===== src/rtl/xilly_stream_pkg.sv =====
// Shared types and helpers for the Xillybus 32-bit stream-pair host endpoint.
// The generator and the checker both build words through pack_pair.
package xilly_stream_pkg;

  localparam int SAMPLE_W = 16;
  localparam int WORD_W   = 32;

  typedef enum logic [2:0] {
    IDLE  = 3'd0,
    OPEN  = 3'd1,
    RUN   = 3'd2,
    DRAIN = 3'd3,
    CLOSE = 3'd4,
    DONE  = 3'd5
  } state_t;

  function automatic logic [WORD_W-1:0] pack_pair(
    input logic [SAMPLE_W-1:0] lo,
    input logic [SAMPLE_W-1:0] hi
  );
    return {hi, lo};
  endfunction

endpackage


===== src/rtl/xilly_stream_host_if.sv =====
// Write/read stream pair between the host endpoint (master) and the core under test (slave).
interface xilly_stream_host_if;
  import xilly_stream_pkg::*;

  logic              user_w_write_32_wren;
  logic [WORD_W-1:0] user_w_write_32_data;
  logic              user_w_write_32_full;
  logic              user_w_write_32_open;
  logic              user_r_read_32_rden;
  logic [WORD_W-1:0] user_r_read_32_data;
  logic              user_r_read_32_empty;
  logic              user_r_read_32_open;

  modport master (
    output user_w_write_32_wren, user_w_write_32_data, user_w_write_32_open,
    output user_r_read_32_rden, user_r_read_32_open,
    input  user_w_write_32_full, user_r_read_32_data, user_r_read_32_empty
  );

  modport slave (
    input  user_w_write_32_wren, user_w_write_32_data, user_w_write_32_open,
    input  user_r_read_32_rden, user_r_read_32_open,
    output user_w_write_32_full, user_r_read_32_data, user_r_read_32_empty
  );

endinterface


===== src/rtl/xilly_pair_gen.sv =====
// Produces word k = {2k+1+OFFSET, 2k+OFFSET} (16-bit wrap); steps to k+1 on i_advance.
module xilly_pair_gen
  import xilly_stream_pkg::*;
#(
  parameter logic [SAMPLE_W-1:0] OFFSET = 16'd0
) (
  input  logic              i_clk,
  input  logic              i_rst_n,
  input  logic              i_clear,
  input  logic              i_advance,
  output logic [WORD_W-1:0] o_word
);

  logic [SAMPLE_W-1:0] r_lo;
  logic [SAMPLE_W-1:0] w_hi;

  // Low sample of the current pair; high sample is always one above it.
  always_ff @(posedge i_clk) begin
    if (!i_rst_n) begin
      r_lo <= OFFSET;
    end else if (i_clear) begin
      r_lo <= OFFSET;
    end else if (i_advance) begin
      r_lo <= r_lo + 16'd2;
    end
  end

  assign w_hi   = r_lo + 16'd1;
  assign o_word = pack_pair(r_lo, w_hi);

endmodule


===== src/rtl/xilly_stream_host.sv =====
// Host-side loopback self-test: opens both streams, writes NUM_WORDS sample pairs,
// reads them back, checks each against the expected transform and reports pass/fail.
module xilly_stream_host
  import xilly_stream_pkg::*;
#(
  parameter int NUM_WORDS  = 1024,
  parameter int XFORM_ADD  = 0,
  parameter int OPEN_DELAY = 5,
  parameter int TIMEOUT    = 4096
) (
  input  logic                i_bus_clk,
  input  logic                i_bus_rst_n,
  input  logic                i_start,
  output logic                o_busy,
  output logic                o_done,
  output logic                o_pass,
  output logic [15:0]         o_err_count,
  output logic [15:0]         o_words_sent,
  output logic [15:0]         o_words_recv,
  output logic                o_timed_out,
  xilly_stream_host_if.master if_stream
);

  localparam int OD_W = (OPEN_DELAY > 1) ? $clog2(OPEN_DELAY) : 1;
  localparam int TO_W = (TIMEOUT > 1) ? $clog2(TIMEOUT) : 1;
  localparam logic [OD_W-1:0]     OD_LAST = OD_W'(OPEN_DELAY - 1);
  localparam logic [TO_W-1:0]     TO_LAST = TO_W'(TIMEOUT - 1);
  localparam logic [15:0]         NUM_W   = 16'(NUM_WORDS);
  localparam logic [SAMPLE_W-1:0] XF      = SAMPLE_W'(XFORM_ADD);

  state_t            r_state;
  state_t            w_next_state;
  logic [15:0]       r_words_sent;
  logic [15:0]       r_words_recv;
  logic [15:0]       r_err_count;
  logic              r_timed_out;
  logic              r_rd_valid;
  logic [OD_W-1:0]   r_open_cnt;
  logic              r_close_cnt;
  logic [TO_W-1:0]   r_to_cnt;

  logic              w_start_acc;
  logic              w_sent_done;
  logic              w_recv_done;
  logic              w_recv_room;
  logic              w_in_xfer;
  logic              w_timeout;
  logic              w_mismatch;
  logic              w_open;
  logic              w_busy;
  logic              w_done;
  logic              w_wren;
  logic              w_rden;
  logic [WORD_W-1:0] w_wr_word;
  logic [WORD_W-1:0] w_exp_word;

  assign w_start_acc = i_start & ((r_state == IDLE) | (r_state == DONE));
  assign w_sent_done = (r_words_sent == NUM_W);
  assign w_recv_done = (r_words_recv == NUM_W);
  assign w_in_xfer   = (r_state == RUN) | (r_state == DRAIN);
  // A read still in flight counts against the budget so no word beyond NUM_WORDS is pulled.
  assign w_recv_room = (({1'b0, r_words_recv} + {16'd0, r_rd_valid}) < {1'b0, NUM_W});
  assign w_timeout   = w_in_xfer & (r_to_cnt == TO_LAST) & ~r_rd_valid;
  assign w_mismatch  = (if_stream.user_r_read_32_data != w_exp_word);

  // State register.
  always_ff @(posedge i_bus_clk) begin
    if (!i_bus_rst_n) begin
      r_state <= IDLE;
    end else begin
      r_state <= w_next_state;
    end
  end

  // Next-state logic.
  always_comb begin
    w_next_state = r_state;
    case (r_state)
      IDLE:    w_next_state = i_start ? OPEN : IDLE;
      OPEN:    w_next_state = (r_open_cnt == OD_LAST) ? RUN : OPEN;
      RUN: begin
        if (w_recv_done || w_timeout) begin
          w_next_state = CLOSE;
        end else if (w_sent_done) begin
          w_next_state = DRAIN;
        end else begin
          w_next_state = RUN;
        end
      end
      DRAIN:   w_next_state = (w_recv_done || w_timeout) ? CLOSE : DRAIN;
      CLOSE:   w_next_state = r_close_cnt ? DONE : CLOSE;
      DONE:    w_next_state = i_start ? OPEN : DONE;
      default: w_next_state = IDLE;
    endcase
  end

  // Output decode and stream strobes.
  always_comb begin
    w_open = 1'b0;
    w_busy = 1'b0;
    w_done = 1'b0;
    case (r_state)
      IDLE:  w_busy = 1'b0;
      OPEN, RUN, DRAIN: begin
        w_open = 1'b1;
        w_busy = 1'b1;
      end
      CLOSE: w_busy = 1'b1;
      DONE:  w_done = 1'b1;
      default: begin
        w_open = 1'b0;
        w_busy = 1'b0;
        w_done = 1'b0;
      end
    endcase
    w_wren = (r_state == RUN) & ~w_sent_done & ~if_stream.user_w_write_32_full;
    w_rden = w_in_xfer & w_recv_room & ~if_stream.user_r_read_32_empty;
  end

  // Per-run result counters; cleared when a start is accepted.
  always_ff @(posedge i_bus_clk) begin
    if (!i_bus_rst_n || w_start_acc) begin
      r_words_sent <= 16'd0;
      r_words_recv <= 16'd0;
      r_err_count  <= 16'd0;
      r_timed_out  <= 1'b0;
      r_rd_valid   <= 1'b0;
    end else begin
      r_rd_valid <= w_rden;
      if (w_wren) begin
        r_words_sent <= r_words_sent + 16'd1;
      end
      if (r_rd_valid) begin
        r_words_recv <= r_words_recv + 16'd1;
        if (w_mismatch && (r_err_count != 16'hFFFF)) begin
          r_err_count <= r_err_count + 16'd1;
        end
      end
      if (w_timeout && !w_recv_done) begin
        r_timed_out <= 1'b1;
      end
    end
  end

  // Phase timers: open settle, close hold and receive watchdog.
  always_ff @(posedge i_bus_clk) begin
    if (!i_bus_rst_n) begin
      r_open_cnt  <= '0;
      r_close_cnt <= 1'b0;
      r_to_cnt    <= '0;
    end else begin
      r_open_cnt  <= (r_state == OPEN) ? r_open_cnt + OD_W'(1) : '0;
      r_close_cnt <= (r_state == CLOSE) ? ~r_close_cnt : 1'b0;
      r_to_cnt    <= (w_in_xfer && !r_rd_valid && !w_timeout) ? r_to_cnt + TO_W'(1) : '0;
    end
  end

  xilly_pair_gen #(.OFFSET(16'd0)) u_wr_gen (
    .i_clk     (i_bus_clk),
    .i_rst_n   (i_bus_rst_n),
    .i_clear   (w_start_acc),
    .i_advance (w_wren),
    .o_word    (w_wr_word)
  );

  xilly_pair_gen #(.OFFSET(XF)) u_exp_gen (
    .i_clk     (i_bus_clk),
    .i_rst_n   (i_bus_rst_n),
    .i_clear   (w_start_acc),
    .i_advance (r_rd_valid),
    .o_word    (w_exp_word)
  );

  assign if_stream.user_w_write_32_wren = w_wren;
  assign if_stream.user_w_write_32_data = w_open ? w_wr_word : 32'd0;
  assign if_stream.user_w_write_32_open = w_open;
  assign if_stream.user_r_read_32_rden  = w_rden;
  assign if_stream.user_r_read_32_open  = w_open;

  assign o_busy       = w_busy;
  assign o_done       = w_done;
  assign o_pass       = w_done & ~r_timed_out & (r_err_count == 16'd0) & w_recv_done;
  assign o_err_count  = r_err_count;
  assign o_words_sent = r_words_sent;
  assign o_words_recv = r_words_recv;
  assign o_timed_out  = r_timed_out;

endmodule

===== src/flat_wrapper.sv =====
// flat-port wrapper written by rule: the top's interface ports become plain ports
module xilly_stream_host_flat import xilly_stream_pkg::*;
#(
  parameter int NUM_WORDS  = 1024,
  parameter int XFORM_ADD  = 0,
  parameter int OPEN_DELAY = 5,
  parameter int TIMEOUT    = 4096
)
  (i_bus_clk, i_bus_rst_n, i_start, o_busy, o_done, o_pass, o_err_count, o_words_sent, o_words_recv, o_timed_out, if_stream_user_w_write_32_wren, if_stream_user_w_write_32_data, if_stream_user_w_write_32_open, if_stream_user_r_read_32_rden, if_stream_user_r_read_32_open, if_stream_user_w_write_32_full, if_stream_user_r_read_32_data, if_stream_user_r_read_32_empty);
  xilly_stream_host_if if_stream_i ();
  input  logic i_bus_clk;
  input  logic i_bus_rst_n;
  input  logic i_start;
  output logic o_busy;
  output logic o_done;
  output logic o_pass;
  output logic [15:0] o_err_count;
  output logic [15:0] o_words_sent;
  output logic [15:0] o_words_recv;
  output logic o_timed_out;
  output wire logic [$bits(if_stream_i.user_w_write_32_wren)-1:0] if_stream_user_w_write_32_wren;
  output wire logic [$bits(if_stream_i.user_w_write_32_data)-1:0] if_stream_user_w_write_32_data;
  output wire logic [$bits(if_stream_i.user_w_write_32_open)-1:0] if_stream_user_w_write_32_open;
  output wire logic [$bits(if_stream_i.user_r_read_32_rden)-1:0] if_stream_user_r_read_32_rden;
  output wire logic [$bits(if_stream_i.user_r_read_32_open)-1:0] if_stream_user_r_read_32_open;
  input wire logic [$bits(if_stream_i.user_w_write_32_full)-1:0] if_stream_user_w_write_32_full;
  input wire logic [$bits(if_stream_i.user_r_read_32_data)-1:0] if_stream_user_r_read_32_data;
  input wire logic [$bits(if_stream_i.user_r_read_32_empty)-1:0] if_stream_user_r_read_32_empty;
  assign if_stream_user_w_write_32_wren = if_stream_i.user_w_write_32_wren;
  assign if_stream_user_w_write_32_data = if_stream_i.user_w_write_32_data;
  assign if_stream_user_w_write_32_open = if_stream_i.user_w_write_32_open;
  assign if_stream_user_r_read_32_rden = if_stream_i.user_r_read_32_rden;
  assign if_stream_user_r_read_32_open = if_stream_i.user_r_read_32_open;
  assign if_stream_i.user_w_write_32_full = if_stream_user_w_write_32_full;
  assign if_stream_i.user_r_read_32_data = if_stream_user_r_read_32_data;
  assign if_stream_i.user_r_read_32_empty = if_stream_user_r_read_32_empty;
  xilly_stream_host #(.NUM_WORDS(NUM_WORDS), .XFORM_ADD(XFORM_ADD), .OPEN_DELAY(OPEN_DELAY), .TIMEOUT(TIMEOUT)) u_core (.i_bus_clk(i_bus_clk), .i_bus_rst_n(i_bus_rst_n), .i_start(i_start), .o_busy(o_busy), .o_done(o_done), .o_pass(o_pass), .o_err_count(o_err_count), .o_words_sent(o_words_sent), .o_words_recv(o_words_recv), .o_timed_out(o_timed_out), .if_stream(if_stream_i));
endmodule

===== config.mk =====
export PLATFORM = ihp-sg13g2
export DESIGN_NAME = xilly_stream_host_flat
export DESIGN_NICKNAME = d
export VERILOG_FILES = /design/src/rtl/xilly_stream_pkg.sv /design/src/rtl/xilly_stream_host_if.sv /design/src/rtl/xilly_pair_gen.sv /design/src/rtl/xilly_stream_host.sv /design/src/flat_wrapper.sv
export SDC_FILE = /design/constraint.sdc
export NUM_CORES = 1
export LEC_CHECK = 0
export BUFFER_PORTS_ARGS = -buffer_cell sg13g2_buf_2
export CORE_AREA = 18 18 142 176
export DETAILED_ROUTE_END_ITERATION = 16
export DIE_AREA = 0 0 160 194
export PLACE_DENSITY = 0.79
export SLEW_MARGIN = 20
export SYNTH_ARGS = -nofsm -noshare
export SYNTH_HDL_FRONTEND = slang
export SYNTH_SLANG_ARGS = --single-unit

===== constraint.sdc =====
create_clock -name i_bus_clk -period 2.35 [get_ports i_bus_clk]
set_input_delay 0.1175 -clock i_bus_clk [delete_from_list [all_inputs] [get_ports i_bus_clk]]
set_output_delay 0.1175 -clock i_bus_clk [all_outputs]
set_load 0.005 [all_outputs]

===== ihp-sg13g2_excerpts/config.mk =====
# From ihp-sg13g2/config.mk (excerpt)
# A value set with ?= is a default, which the design's own settings replace.
export DONT_USE_CELLS += \
sg13g2_lgcp_1 \
sg13g2_sighold \
sg13g2_slgcp_1 \
sg13g2_dfrbp_2
export IO_PLACER_V ?= Metal2
export IO_PLACER_H ?= Metal3
export CORE_MARGIN ?= 17.5
export PLACE_DENSITY ?= 0.65
export MIN_ROUTING_LAYER    ?= Metal2
export MAX_ROUTING_LAYER    ?= Metal5

===== ihp-sg13g2_excerpts/tech.lef =====
# From ihp-sg13g2/lef/sg13g2_tech.lef (excerpt)
LAYER Metal1
  TYPE ROUTING ;
  DIRECTION HORIZONTAL ;
  PITCH 0.42 ;
  WIDTH 0.16 ;
END Metal1
LAYER Metal2
  TYPE ROUTING ;
  DIRECTION VERTICAL ;
  PITCH 0.48 ;
  WIDTH 0.20 ;
END Metal2
LAYER Metal3
  TYPE ROUTING ;
  DIRECTION HORIZONTAL ;
  PITCH 0.42 ;
  WIDTH 0.20 ;
END Metal3
LAYER Metal4
  TYPE ROUTING ;
  DIRECTION VERTICAL ;
  PITCH 0.48 ;
  WIDTH 0.20 ;
END Metal4
LAYER Metal5
  TYPE ROUTING ;
  DIRECTION HORIZONTAL ;
  PITCH 0.42 ;
  WIDTH 0.20 ;
END Metal5
# From ihp-sg13g2/lef/sg13g2_stdcell.lef (excerpt)
SITE CoreSite
  CLASS CORE ;
  SIZE 0.48 BY 3.78 ;
END CoreSite

===== ihp-sg13g2_excerpts/setRC.tcl =====
# From ihp-sg13g2/setRC.tcl (excerpt)
# Resistance in kohm and capacitance in pF, per um of wire. Final timing uses extracted values instead.
set_layer_rc -layer Metal2 -resistance 2.53519E-03 -capacitance 1.69121E-04
set_layer_rc -layer Metal3 -resistance 1.54329E-03 -capacitance 1.82832E-04
set_layer_rc -layer Metal4 -resistance 6.31424E-04 -capacitance 1.66454E-04
set_layer_rc -layer Metal5 -resistance 6.84051E-04 -capacitance 8.57431E-05
set_wire_rc -signal -resistance 2.07259E-03 -capacitance 1.73072E-04
set_wire_rc -clock -resistance 2.48603E-03 -capacitance 1.44812E-04

===== ihp-sg13g2_excerpts/cells.lib =====
/* Parts of the Liberty data used for synthesis and timing (excerpt, values as in the source). It
   holds, for a selection of cell families, the type with the most total area after synthesis of the
   first run. Some cells of the worst setup path after layout of the first run are included. Some of
   that path's arcs have their delay table, with only the index points near the path's slews and
   loads. Of an arc's conditions, only those that set its delay on the path are kept. Further tables
   are examples, with their first few index points only. Everything else is left out. */
/* ihp-sg13g2/lib/sg13g2_stdcell_typ_1p20V_25C.lib */
library (sg13g2_stdcell_typ_1p20V_25C) {
  delay_model : table_lookup;
  capacitive_load_unit (1,pf);
  leakage_power_unit : "1pW";
  time_unit : "1ns";
  voltage_unit : "1V";
  nom_temperature : 25;
  nom_voltage : 1.2;
  operating_conditions (sg13g2_stdcell_typ_1p20V_25C) {
    process : 1;
    temperature : 25;
    voltage : 1.2;
  }
  power_lut_template (POWER_7x7ds1) {
    variable_1 : input_transition_time;
    variable_2 : total_output_net_capacitance;
  }
  lu_table_template (TIMING_DELAY_7x7ds1) {
    variable_1 : input_net_transition;
    variable_2 : total_output_net_capacitance;
  }
  power_lut_template (passive_POWER_7x1ds1) {
    variable_1 : input_transition_time;
  }
  cell (sg13g2_a22oi_1) {
    area : 10.8486;
    pin (Y) {
      direction : "output";
      function : "!((A1*A2)+(B1*B2))";
      timing () {
        related_pin : "B1";
        timing_sense : negative_unate;
        timing_type : combinational;
        when : "(A1 * !A2)";
        cell_rise (TIMING_DELAY_7x7ds1) {
          index_1 ("0.0186, 0.0966, 0.174");
          index_2 ("0.001, 0.0234");
          values ( \
            "0.0570122, 0.189285", \
            "0.0875936, 0.225227", \
            "0.108453, 0.259634" \
          );
        }
      }
    }
    pin (A1) {
      direction : "input";
      capacitance : 0.00310361;
      rise_capacitance : 0.00308057;
      fall_capacitance : 0.00312665;
    }
    pin (A2) {
      direction : "input";
      capacitance : 0.00309569;
      rise_capacitance : 0.00314706;
      fall_capacitance : 0.00304433;
    }
    pin (B1) {
      direction : "input";
      capacitance : 0.00303787;
      rise_capacitance : 0.00317505;
      fall_capacitance : 0.0029007;
    }
    pin (B2) {
      direction : "input";
      capacitance : 0.00301539;
      rise_capacitance : 0.00307879;
      fall_capacitance : 0.002952;
    }
  }
  cell (sg13g2_buf_1) {
    area : 7.2576;
    pin (X) {
      direction : "output";
      function : "A";
      timing () {
        related_pin : "A";
        timing_sense : positive_unate;
        timing_type : combinational;
        cell_rise (TIMING_DELAY_7x7ds1) {
          index_1 ("0.0186, 0.0966, 0.174, 0.3294, 0.6408");
          index_2 ("0.001, 0.0234, 0.039, 0.0648");
          values ( \
            "0.0497009, 0.115315, 0.158891, 0.230819", \
            "0.0829743, 0.149228, 0.192875, 0.26469", \
            "0.103788, 0.170779, 0.214343, 0.286279", \
            "0.132908, 0.202704, 0.246186, 0.317797", \
            "0.172056, 0.249008, 0.292117, 0.363637" \
          );
        }
      }
    }
    pin (A) {
      direction : "input";
      capacitance : 0.00226339;
      rise_capacitance : 0.00229273;
      fall_capacitance : 0.00223405;
    }
  }
  cell (sg13g2_dfrbpq_1) {
    area : 48.9888;
    cell_leakage_power : 510.516;
    pin (Q) {
      direction : "output";
      function : "IQ";
      timing () {
        related_pin : "CLK";
        timing_sense : non_unate;
        timing_type : rising_edge;
        cell_fall (TIMING_DELAY_7x7ds1) {
          index_1 ("0.0186, 0.0966");
          index_2 ("0.0234, 0.039");
          values ( \
            "0.209118, 0.243731", \
            "0.246853, 0.281603" \
          );
        }
      }
    }
    pin (CLK) {
      direction : "input";
      capacitance : 0.00276968;
      rise_capacitance : 0.00296935;
      fall_capacitance : 0.00253673;
      internal_power () {
        rise_power (passive_POWER_7x1ds1) {
          index_1 ("0.0186, 0.0966, 0.174");
          values ( \
            "0.0110468, 0.0106605, 0.0106869" \
          );
        }
      }
    }
    pin (D) {
      direction : "input";
      capacitance : 0.00141962;
      rise_capacitance : 0.00140953;
      fall_capacitance : 0.00142972;
    }
    pin (RESET_B) {
      direction : "input";
      capacitance : 0.00508666;
      rise_capacitance : 0.00509659;
      fall_capacitance : 0.00507838;
    }
    ff (IQ,IQN) {
      clear : "RESET_B'";
      clocked_on : "CLK";
      next_state : "D";
    }
  }
  cell (sg13g2_nand4_1) {
    area : 10.8864;
    cell_leakage_power : 91.5718;
    pin (Y) {
      direction : "output";
      function : "!(A*B*C*D)";
      timing () {
        related_pin : "C";
        timing_sense : negative_unate;
        timing_type : combinational;
        cell_fall (TIMING_DELAY_7x7ds1) {
          index_1 ("0.0966, 0.174");
          index_2 ("0.001, 0.0234, 0.039");
          values ( \
            "0.10484, 0.287102, 0.410026", \
            "0.122763, 0.31317, 0.436788" \
          );
        }
      }
    }
    pin (A) {
      direction : "input";
      capacitance : 0.00287103;
      rise_capacitance : 0.00290247;
      fall_capacitance : 0.00283958;
    }
    pin (B) {
      direction : "input";
      capacitance : 0.00301034;
      rise_capacitance : 0.00310698;
      fall_capacitance : 0.00291369;
    }
    pin (C) {
      direction : "input";
      capacitance : 0.00302907;
      rise_capacitance : 0.00313842;
      fall_capacitance : 0.00291972;
    }
    pin (D) {
      direction : "input";
      capacitance : 0.00299934;
      rise_capacitance : 0.00312127;
      fall_capacitance : 0.00287742;
    }
  }
  cell (sg13g2_nor2_1) {
    area : 7.2576;
    cell_leakage_power : 82.9235;
    pin (Y) {
      direction : "output";
      function : "!(A+B)";
      internal_power () {
        related_pin : "B";
        rise_power (POWER_7x7ds1) {
          index_1 ("0.0186, 0.0966");
          index_2 ("0.001, 0.0234, 0.039");
          values ( \
            "0.00214703, 0.00254861, 0.00255102", \
            "0.00206685, 0.00230515, 0.00233929" \
          );
        }
      }
    }
    pin (A) {
      direction : "input";
      capacitance : 0.00304068;
      rise_capacitance : 0.00301218;
      fall_capacitance : 0.00306918;
    }
    pin (B) {
      direction : "input";
      capacitance : 0.00291906;
      rise_capacitance : 0.00299277;
      fall_capacitance : 0.00284534;
    }
  }
  cell (sg13g2_or3_1) {
    area : 12.7008;
    pin (X) {
      direction : "output";
      function : "(A+B+C)";
      timing () {
        related_pin : "B";
        timing_sense : positive_unate;
        timing_type : combinational;
        cell_rise (TIMING_DELAY_7x7ds1) {
          index_1 ("0.0186, 0.0966, 0.174");
          index_2 ("0.001, 0.0234");
          values ( \
            "0.0619402, 0.128653", \
            "0.100845, 0.168181", \
            "0.126526, 0.195142" \
          );
        }
      }
    }
    pin (A) {
      direction : "input";
      capacitance : 0.00259423;
      rise_capacitance : 0.00260481;
      fall_capacitance : 0.00258366;
    }
    pin (B) {
      direction : "input";
      capacitance : 0.00252763;
      rise_capacitance : 0.00256438;
      fall_capacitance : 0.00249088;
    }
    pin (C) {
      direction : "input";
      capacitance : 0.00240308;
      rise_capacitance : 0.00249939;
      fall_capacitance : 0.00230678;
    }
  }
  cell (sg13g2_xor2_1) {
    area : 14.5152;
    cell_leakage_power : 184.817;
    pin (X) {
      direction : "output";
      function : "(A^B)";
    }
    pin (A) {
      direction : "input";
      capacitance : 0.00574527;
      rise_capacitance : 0.00581365;
      fall_capacitance : 0.00567688;
    }
    pin (B) {
      direction : "input";
      capacitance : 0.00513561;
      rise_capacitance : 0.00521677;
      fall_capacitance : 0.00505445;
    }
  }
}

---- The excerpt's cells in the synthesized netlist of the first run ----
cells by type
  cell                           number  total area (um^2)
  dfrbpq_1                       99      4849.9
  nor2_1                         95      689.5
  xor2_1                         46      667.7
  nand4_1                        35      381.0
  or3_1                          22      279.4
  buf_1                          37      268.5
  a22oi_1                        10      108.5
  types not in the excerpt (28)  301     3057.3
  all cells                      645     10301.8

---- Slew, load and delay along the final worst setup path of the first run ----
With extracted wires. A load is pins plus wire; the timer also models wire resistance, so a delay can differ from the table's value at that load.
launch
  path type ............................... reg-to-reg
  launch clock arrival .................... 0.2951 ns
arc by arc
  cell      arc       edge in and out  input wire delay (ns)  slew at the input (ns)  fanout  load capacitance (pF)  cell delay (ns)
  dfrbpq_1  CLK -> Q  rise -> fall     0.0000                 0.0302                  7       0.0327                 0.2352
  or3_1     A -> X    fall -> fall     0.0002                 0.1056                  1       0.0049                 0.1753
  a22oi_1   B1 -> Y   fall -> rise     0.0000                 0.0391                  1       0.0070                 0.1008
  nand4_1   C -> Y    rise -> fall     0.0001                 0.0974                  2       0.0107                 0.1838
  nor4_2    A -> Y    fall -> rise     0.0001                 0.1524                  4       0.0171                 0.2462
  buf_1     A -> X    rise -> rise     0.0003                 0.2111                  8       0.0340                 0.2078
  buf_1     A -> X    rise -> rise     0.0005                 0.1449                  5       0.0201                 0.1528
  buf_1     A -> X    rise -> rise     0.0001                 0.0905                  8       0.0325                 0.1717
  or3_1     B -> X    rise -> rise     0.0004                 0.1381                  1       0.0053                 0.1277
  a21oi_1   A2 -> Y   rise -> fall     0.0001                 0.0358                  1       0.0043                 0.0644
end of the path
  arrival ................................. 1.9625 ns
  data required time ...................... 2.5220 ns
  path slack .............................. 0.5596 ns

==> metrics.cfg, run 1 <==
[critical_path]
crit_path_end_kind = flip-flop
crit_arrival_ps = 1960
path_max_fanout = 8
critPathKind = reg2reg
cp.required_ps = 2520
cp-start-kind = flip-flop

[yosys]
synth_flop_cell = dfrbpq_1
avgSynthCellArea_um2 = 16.0
synth_top_area_share_pct = 47.1
synth-warning-count = 1
ys_types = 35
synth_common_cells = 99 x dfrbpq_1, 95 x nor2_1, 46 x xor2_1, 37 x buf_1, 37 x nand3_1
synth_seq_cells = 99
ys_seq_area_share_pct = 47.1
synth_area_leaders = dfrbpq_1 47%, nor2_1 6.7%, xor2_1 6.5%
synthesis.area_um2 = 10300
yosys.area.top_type = dfrbpq_1
synth_cells = 645
yosysMostFrequentCell = dfrbpq_1

[floorplan]
rows = 41
die_y_um = 194
dieWidth_um = 160
core_um2 = 19100
dieArea_um2 = 31000
taps = 0
io_pins = 125
initial_core_util_pct = 53.9

[global_route]
first_global_vias = 4886
grt_pass1_wl_um = 31800
grt_antenna_before_repair = 0
grt_max_degree = 17
grt_usage_pct = 8.81
overflow = 0

[outcome]
violations = max-fanout violations
status = finished with violations

[timing]
rsz0062_at_grt = false
hold_viol_final = 0
clock_skew_ps = 5.68
tightest_slew_ps = 385
setup_viol = 0
post-route-period-util_pct = 76.2
slew_headroom_pct = 84.7
slew_viol_final = 0
finalSetupTns_ps = 0
fmax_mhz = 559
min_period_ps = 1790
drv_fanout = 1

[routing]
drtIter0Drc = 391
vias = 4834
antenna_left = 0
drt_wl_total_um = 19900
drc = 0
vias_per_cell = 5.58
first_pass_iters = 4
avgRoutedWirePerCell_um = 23.0

[placed_design]
io_buffer_count = 123
hpwl_um = 15900
gp_congestion = 0.578
dpl_cell_area_um2 = 11800

[clock_network]
cts-root-buf = buf_8
ctsLongestPathBuffers = 2
cts-hold-fix-buffers = 0
insertion_delay_ps = 300
cts_tree = done
cts-resized-gates = 0
post-cts-setup-buffers = 0
cts.sink_count = 99
cts-htree-levels = 4
numCtsBuffers = 17
clk_pin_slew_worst_paths_ps = 30

[run]
maxCapViolCount = 0

[worst_hold_path]
hold_path.class = in2reg

[finish]
nets = 893
diodes = 0
layout-drive-gt1-share_pct = 17.2
syn_to_final_growth_pct = 22.6
stdcell_area_um2 = 12600
utilization_pct = 66.1

[power_and_ir_drop]
leakage_nw = 466
ir_drop_v = 0.00660
power_density_nw_per_um2 = 311

## through the flow
stage / hold slack [ps] / total power [mW] / setup WS (ps) / std cells
floorplan: 232 / 2.36 / 1080 / 743
global placement: 280 / 2.40 / 671 / 837
detailed placement: 288 / 2.40 / 601 / 837
CTS: 30.8 / 3.95 / 533 / 867
global route: 46.1 / 4.03 / 387 / 867
finish: 48.3 / 3.93 / 560 / 867
## kinds of logic (layout without fill, tap and decap cells)
kind of cell              after synthesis  count (layout)  synth area share (%)
AOI/OAI and AO/OA                      61              61                  5.69
xor gates and xnor gates               78              78                  11.0
buffers and inverters                  79             203                  6.29
DFF                                    99              99                  47.1
other                                   2             100                 0.141
and+or+nand+nor                       326             326                  29.8
## registers in the layout (all words and copies together), names as in the netlist
signal	flops
u_core.r_open_cnt	3
u_core.o_words_recv	16
u_core.r_rd_valid	1
u_core.r_to_cnt	12
u_core.o_err_count	16
u_core.r_state	3
u_core.o_timed_out	1
u_core.o_words_sent	16
u_core.u_wr_gen.r_lo	15
u_core.r_close_cnt	1
u_core.u_exp_gen.r_lo	15
## power breakdown
| part | internal, mW | switching [mW] | total, mW |
|---|---|---|---|
| combinational | 0.0339 | 0.0635 | 0.0975 |
| clock | 1.04 | 0.509 | 1.54 |
| sequential | 2.28 | 0.00160 | 2.28 |
## critical path, cell delays in order, from the launching register on
cell and delay (ps):
dfrbpq_1 240, or3_1 180, a22oi_1 100, nand4_1 180
nor4_2 250, buf_1 210, buf_1 150, buf_1 170
or3_1 130, a21oi_1 60
## final timing paths
kind | start | end | slack [ps] | cells past startpoint
worst min-delay path | i_bus_rst_n | u_core.r_open_cnt[0] | 50 | 3
worst min register to register | u_core.r_open_cnt[0] | u_core.r_open_cnt[0] | 290 | 1
worst max-delay path | u_core.u_exp_gen.r_lo[1] | u_core.o_err_count[9] | 560 | 9
worst max register to register | u_core.u_exp_gen.r_lo[1] | u_core.o_err_count[9] | 560 | 9
## cells in the final DEF, fill, tap and decap left out
master | Yosys | routed
buf_2 | 14 | 124
dfrbpq_1 | 99 | 99
tiehi | 1 | 99
nor2_1 | 95 | 95
xor2_1 | 46 | 46
nand3_1 | 37 | 37
nand2_1 | 36 | 36
nand4_1 | 35 | 35
inv_1 | 21 | 34
and2_1 | 33 | 33
xnor2_1 | 32 | 32
buf_1 | 37 | 28
a21oi_1 | 24 | 24
o21ai_1 | 24 | 24
or3_1 | 22 | 22
buf_16 | 0 | 16
nor4_1 | 15 | 15
and4_1 | 15 | 15
a22oi_1 | 10 | 10
nand2b_1 | 9 | 9
nor3_1 | 5 | 5
and3_1 | 5 | 5
or2_1 | 4 | 4
or4_1 | 3 | 3
nor2b_1 | 3 | 3
nor4_2 | 3 | 3
nor3_2 | 2 | 2
nand3b_1 | 2 | 2
nor2b_2 | 1 | 1
nor2_2 | 1 | 1
a21o_1 | 1 | 1
a21oi_2 | 1 | 1
a221oi_1 | 1 | 1
tielo | 1 | 1
buf_8 | 4 | 1
## final cells by class
type | count | area (um2)
fill | 980 | 6490
sequential | 99 | 4850
multi-input combinational | 465 | 4790
timing repair buffer | 152 | 1330
clock buffer | 17 | 749
tie | 100 | 726
inverter | 21 | 114
clock inverter | 13 | 70.8
## metal layers
layer | up-vias | global-route usage (%) | wire length, um | part of all wire [%]
Metal1 | 2599 | - | - | -
Metal2 | 2122 | 24.6 | 11400 | 57
Metal3 | 110 | 12.1 | 7800 | 39
Metal4 | 3 | 0.240 | 715 | 3.6
Metal5 | - | 0 | 27 | 0.14
Note: power is estimated with default switching activity, not from simulation.
==> run 2: changes to the inputs <==
--- a/config.mk
+++ b/config.mk
@@ -5,11 +5,12 @@
 export SDC_FILE = /design/constraint.sdc
 export NUM_CORES = 1
 export LEC_CHECK = 0
+export ABC_AREA = 1
 export BUFFER_PORTS_ARGS = -buffer_cell sg13g2_buf_2
-export CORE_AREA = 18 18 142 176
+export CORE_AREA = 18 18 146 180
 export DETAILED_ROUTE_END_ITERATION = 16
-export DIE_AREA = 0 0 160 194
-export PLACE_DENSITY = 0.79
+export DIE_AREA = 0 0 164 198
+export PLACE_DENSITY = 0.77
 export SLEW_MARGIN = 20
 export SYNTH_ARGS = -nofsm -noshare
 export SYNTH_HDL_FRONTEND = slang
==> constraint.sdc (replaced) <==
create_clock -name i_bus_clk -period 1.5 [get_ports i_bus_clk]
set_input_delay 0.075 -clock i_bus_clk [delete_from_list [all_inputs] [get_ports i_bus_clk]]
set_output_delay 0.075 -clock i_bus_clk [all_outputs]
set_load 0.005 [all_outputs]
==> run 2 against run 1 <==
The run ends with max-fanout violations, negative setup slack unresolved. First-iteration DRC count shrank 27%. Design area grew 6.7%. Power grew 57%. Clock power grew 56%. Clock skew shrank 2.3 ps. Via count grew 11%. Critical endpoint is now if_stream_user_r_read_32_rden.
==> metrics.cfg, run 2 <==
[outcome]
status = finished with violations
violations = max-fanout violations, negative setup slack

[clock_network]
cts_tree = done
cts-htree-levels = 4  ; unchanged
ctsLongestPathBuffers = 2  ; unchanged
cts-root-buf = buf_8
insertion_delay_ps = 300  ; about the same
numCtsBuffers = 17  ; unchanged
clk_pin_slew_worst_paths_ps = 30  ; about the same
cts.sink_count = 99  ; unchanged

[yosys]
avgSynthCellArea_um2 = 13.8  ; -13%
synth-warning-count = 1  ; unchanged
synth_common_cells = 139 x nor2_1, 100 x inv_1, 99 x dfrbpq_1, 83 x nor3_1, 74 x nand2_1
synth_top_area_share_pct = 48.6  ; +1.5 points
synth_comb_area_leader = simple AND/OR/NAND/NOR gates
synth_xor_area_share_pct = 2.47  ; -8.5 points
yosys.area.top_type = dfrbpq_1
synth_area_leaders = dfrbpq_1 49%, nor2_1 10%, nor3_1 7.5%
synth_seq_cells = 99  ; unchanged
synth_compound_area_share_pct = 4.92  ; -0.76 points
synthMuxAreaShare_pct = 0  ; unchanged
synth_flop_cell = dfrbpq_1
yosys.area_share.simple_pct = 35.6  ; +5.7 points
ys_types = 31  ; -11%
synth_cells = 721  ; +12%
synthesis.area_um2 = 9980  ; -3.1%
ys_seq_area_share_pct = 48.6  ; +1.5 points
yosysMostFrequentCell = nor2_1

[finish]
layout-drive-gt1-share_pct = 24.9  ; +7.7 points
syn_to_final_growth_pct = 34.9
mostFrequentLayoutCells = 132 x buf_2, 128 x nor2_1, 99 x tiehi
final_common_cell = buf_2
utilization_pct = 66.5  ; +0.41 points
nets = 1063  ; +19%
diodes = 0  ; unchanged

[global_route]
grt_antenna_before_repair = 0  ; unchanged
overflow = 0  ; unchanged
grt_pass1_wl_um = 31500  ; -0.88%
first_global_vias = 5159  ; +5.6%
grt_max_degree = 17  ; unchanged
grt_usage_pct = 8.43  ; -0.38 points

[routing]
avgRoutedWirePerCell_um = 20.0  ; -13%
drt_wl_total_um = 20700  ; +4.0%
antenna_left = 0  ; unchanged
vias = 5366  ; +11%
wl_metal2_um = 11300  ; -1.1%
vias_per_cell = 5.17  ; -7.2%
dr_wl_metal3_um = 8660  ; +11%
metal4RoutedLength_um = 788  ; +10%
drtIter0Drc = 285  ; -27%
first_pass_iters = 5  ; +1
drc = 0  ; unchanged

[critical_path]
path_max_fanout = 3  ; -5
critPathKind = reg2out
cp-start-kind = flip-flop
crit_path_end_kind = primary output
crit_arrival_ps = 1470  ; -490 ps
cp.required_ps = 1420  ; -1100 ps

[timing]
drv_fanout = 1  ; unchanged
tightest_slew_ps = 229  ; -156 ps
min_period_ps = 1540
hold_viol_final = 0  ; unchanged
whs_ps = 65.7  ; +17.4 ps
worst_slack_ps = -43.6  ; -603 ps
clock_skew_ps = 3.34  ; -2.34 ps
fmax_mhz = 648
rsz0062_at_grt = true
setup_viol = 1  ; +1
slew_headroom_pct = 90.9  ; +6.2 points
slew_viol_final = 0  ; unchanged
post-route-period-util_pct = 103

[worst_hold_path]
hold_path.class = in2reg

[run]
maxCapViolCount = 0  ; unchanged

[floorplan]
io_pins = 125  ; unchanged
dieWidth_um = 164  ; +2.5%
rows = 42  ; +2.4%
dieArea_um2 = 32500  ; +4.6%
taps = 0  ; unchanged
die_y_um = 198  ; +2.1%
core_um2 = 20300  ; +6.0%
initial_core_util_pct = 49.3  ; -4.6 points

[power_and_ir_drop]
ir_drop_v = 0.0151  ; +130%
power_density_nw_per_um2 = 458  ; +47%
leakage_nw = 494  ; +6.0%
p_total_mw = 6.17  ; +57%

[placed_design]
io_buffer_count = 123  ; unchanged
gp_congestion = 0.558  ; -3.5%
hpwl_um = 16400  ; +3.3%

## run 2: layer usage
layer	share of wire [%]	vias to the layer above	global-route usage [%]
Metal5	0	-	0
Metal1	-	2926	-
Metal3	42	142	12.6
Metal2	54	2296	22.1
Metal4	3.8	2	0
## run 2: worst paths after layout
kind              cells past startpoint                    from  slack [ps]                            end
setup / recovery                     11  u_core.o_words_recv[1]         -40  if_stream_user_r_read_32_rden
hold / removal                        4                 i_start          70              u_core.r_state[2]
setup reg to reg                     12   u_core.o_err_count[1]          40          u_core.o_err_count[8]
hold reg to reg                       1      u_core.r_close_cnt         260             u_core.r_close_cnt
## run 2: power by group
| part | internal, mW | switching [mW] | total (mW) |
|---|---|---|---|
| clock | 1.62 | 0.789 | 2.41 |
| sequential | 3.58 | 0.00202 | 3.58 |
| combinational | 0.0648 | 0.110 | 0.175 |
| total | 5.27 | 0.901 | 6.17 |
## run 2: per-stage QoR
step | setup WS [ps] | std cells | setup TNS (ps) | area (um2)
after floorplan | 13.6 | 819 | 0 | 10700
after global placement | -17.0 | 986 | -17.0 | 12100
after detailed placement | -34.6 | 986 | -47.4 | 12100
after CTS | -159 | 1020 | -159 | 13100
after global routing | -224 | 1037 | -1060 | 13500
final | -43.6 | 1037 | -43.6 | 13500
## run 2: area by class of cell
class / instances / area [um2]
Tie cell: 100 / 726
Timing Repair Buffer: 222 / 1970
Clock inverter: 13 / 70.8
Fill cell: 1047 / 6800
Clock buffer: 17 / 749
Inverter: 101 / 586
Multi-Input combinational cell: 485 / 4490
Sequential cell: 99 / 4880
## run 2: kinds of logic after synthesis
logic type	count (synthesis)
DFF	99
other	2
and+or+nand+nor	417
buffers and inverters	135
xor gates and xnor gates	17
AOI/OAI and AO/OA	51
## run 2: what timing repair did
item / 4_1_cts / 5_1_grt
cloned: 0 / 0
setup buffers: 3 / 17
pin swaps: 4 / 20
endpoints found under the setup margin: 5 / 55
hold buffers: 1 / 0
endpoints found under the hold margin: 4 / 0
resized for setup: 8 / 74
## run 2: critical path: stages, from the launching register on
cell and delay [ps]:
dfrbpq_1 190, nand2_2 80, nor2b_2 80, nand2_2 70, nor4_2 110, nand2_2 80, nor4_2 120, nand2_1 90
nand2_1 50, nand3b_1 130, nor2_2 90, buf_2 90
==> run 3: changes to the inputs <==
--- a/config.mk
+++ b/config.mk
@@ -5,12 +5,12 @@
 export SDC_FILE = /design/constraint.sdc
 export NUM_CORES = 1
 export LEC_CHECK = 0
-export ABC_AREA = 1
+export ABC_AREA = 0
 export BUFFER_PORTS_ARGS = -buffer_cell sg13g2_buf_2
-export CORE_AREA = 18 18 146 180
+export CORE_AREA = 18 18 147 181
 export DETAILED_ROUTE_END_ITERATION = 16
-export DIE_AREA = 0 0 164 198
-export PLACE_DENSITY = 0.77
+export DIE_AREA = 0 0 165 199
+export PLACE_DENSITY = 0.78
 export SLEW_MARGIN = 20
 export SYNTH_ARGS = -nofsm -noshare
 export SYNTH_HDL_FRONTEND = slang
==> run 3 against run 2 <==
Power fell by 0.22%. Critical path type unchanged. First-iteration DRC count shrank 11%. The run ends with max-fanout violations unresolved. Hold slack got worse by 22 ps. Sequential share of layout area is 1.0 points higher.
==> metrics.cfg, run 3 (synthesis results as in run 1) <==
[critical_path]
ff2ff_path_depth = 10  ; -2
r2r_setup_slack_ps = 40  ; about the same
rr_endpoint = u_core.o_words_recv[15]
critPathKind = reg2out
path_max_fanout = 5  ; +2
crit_path_start = u_core.o_words_recv[8]
crit_path_end_kind = primary output
crit_end = if_stream_user_r_read_32_rden
cp-start-kind = flip-flop
timing.rr.start = u_core.o_words_recv[8]
cp.required_ps = 1420  ; about the same
crit_arrival_ps = 1400  ; -70 ps

[routing]
wl_metal2_um = 12100  ; +7.4%
drt_wl_total_um = 20700  ; -0.21%
vias = 5048  ; -5.9%
avgRoutedWirePerCell_um = 22.7  ; +13%
antenna_left = 0  ; unchanged
drc = 0  ; unchanged
vias_per_cell = 5.53  ; +6.9%
metal4RoutedLength_um = 601  ; -24%
drtIter0Drc = 253  ; -11%
dr_wl_metal3_um = 7970  ; -8.0%
first_pass_iters = 4  ; -1

[global_route]
overflow = 0  ; unchanged
grt_usage_pct = 8.35  ; -0.085 points
grt_pass1_wl_um = 31700  ; +0.48%
first_global_vias = 4939  ; -4.3%
grt_antenna_before_repair = 0  ; unchanged
grt_max_degree = 17  ; unchanged

[clock_network]
clk_pin_slew_worst_paths_ps = 30  ; about the same
numCtsBuffers = 17  ; unchanged
cts-htree-levels = 4  ; unchanged
ctsLongestPathBuffers = 2  ; unchanged
cts-root-buf = buf_8
cts.sink_count = 99  ; unchanged
insertion_delay_ps = 300  ; about the same
cts_tree = done

[power_and_ir_drop]
leakage_nw = 529  ; +7.0%
p_total_mw = 6.15  ; -0.22%
power_density_nw_per_um2 = 472  ; +3.1%
ir_drop_v = 0.00834  ; -45%

[timing]
setup_viol = 0  ; -1
clock_skew_ps = 5.29  ; +1.96 ps
slew_headroom_pct = 88.9  ; -2.0 points
rsz0062_at_grt = true
fmax_mhz = 679  ; +4.9%
tightest_slew_ps = 279  ; +50.0 ps
post-route-period-util_pct = 98.1  ; -4.8 points
min_period_ps = 1470  ; -71.5 ps
finalSetupTns_ps = 0  ; +43.6 ps
drv_fanout = 1  ; unchanged
slew_viol_final = 0  ; unchanged
hold_viol_final = 0  ; unchanged

[finish]
stdcell_area_um2 = 13000  ; -3.2%
diodes = 0  ; unchanged
fin_cells = 913  ; -12%
final_common_cell = buf_2
syn_to_final_growth_pct = 26.6
layout-drive-gt1-share_pct = 18.6  ; -6.3 points
nets = 939  ; -12%
mostFrequentLayoutCells = 131 x buf_2, 99 x tiehi, 94 x dfrbpq_1
utilization_pct = 63.9  ; -2.6 points

[floorplan]
dieArea_um2 = 32800  ; +1.1%
core_um2 = 20400  ; +0.75%
io_pins = 125  ; unchanged
die_y_um = 199  ; +0.51%
initial_core_util_pct = 50.4  ; +1.2 points
rows = 42  ; unchanged
dieWidth_um = 165  ; +0.61%
taps = 0  ; unchanged

[placed_design]
gp_congestion = 0.477  ; -15%
placed_cells = 858  ; -13%
io_buffer_count = 123  ; unchanged
hpwl_um = 16200  ; -1.2%
dpl_cell_area_um2 = 12000  ; -1.5%

[outcome]
violations = max-fanout violations
status = finished with violations

[worst_hold_path]
hold_path.class = in2reg

[run]
maxCapViolCount = 0  ; unchanged

[run 3: cell count changes in the layout (fill, tap and decap cells not counted), sizes merged, moves of 24 or more]
cell and delta:
and2 +32, nand2 -42, buf -24, nor2 -52, inv -80, xor2 +45
nor3 -83
[run 3: cell type report]
type,count,area (um2)
timing repair buffer,198,1700
multi-input combinational,465,4820
tie,100,726
sequential,99,4860
fill,1076,7380
clock buffer,17,749
clock inverter,13,70.8
inverter,21,116
[run 3: routing by layer]
| metal | vias up | part of all wire, % | GRT usage, % |
|---|---|---|---|
| Metal5 | - | 0 | 0 |
| Metal4 | 0 | 2.9 | 0.0273 |
| Metal3 | 120 | 39 | 11.8 |
| Metal2 | 2237 | 59 | 22.7 |
| Metal1 | 2691 | - | - |
[run 3: power by group]
part / internal (mW) / total [mW] / switching, mW
Sequential: 3.58 / 3.58 / 0.00262
Clock: 1.62 / 2.41 / 0.789
Combinational: 0.0597 / 0.163 / 0.103
Total: 5.26 / 6.15 / 0.895
[run 3: through the flow]
stage	setup WS (ps)	hold slack [ps]
2_1_floorplan	229	189
3_3_place_gp	65.8	280
3_5_place_dp	-4.63	291
4_1_cts	-23.5	29.1
5_1_grt	-100	41.8
6_report	28.0	43.9
[run 3: how the worst min path moves through the flow]
stage,to,startpoint,cells after the start,slack [ps]
3_5_place_dp,u_core.r_open_cnt[0],u_core.r_open_cnt[0],1,290
5_1_grt,u_core.r_state[2],i_start,4,40
6_report,u_core.r_state[2],i_start,4,40
2_1_floorplan,u_core.r_open_cnt[0],i_bus_rst_n,2,190
4_1_cts,u_core.r_state[2],i_start,4,30
3_3_place_gp,u_core.r_open_cnt[0],u_core.r_open_cnt[0],1,280
[run 3: critical path: stages, from the launching register on]
cell	delay, ps
dfrbpq_1	240
nand3_1	170
nor4_2	170
and4_1	200
or2_1	80
and4_1	160
buf_2	90
[run 3: what timing repair did]
item,4_1_cts,5_1_grt
setup buffers,8,16
endpoints found under the hold margin,3,0
cloned,0,0
gates resized for setup,4,14
setup endpoints to repair,17,22
hold buffers,1,0
pin swaps,7,12
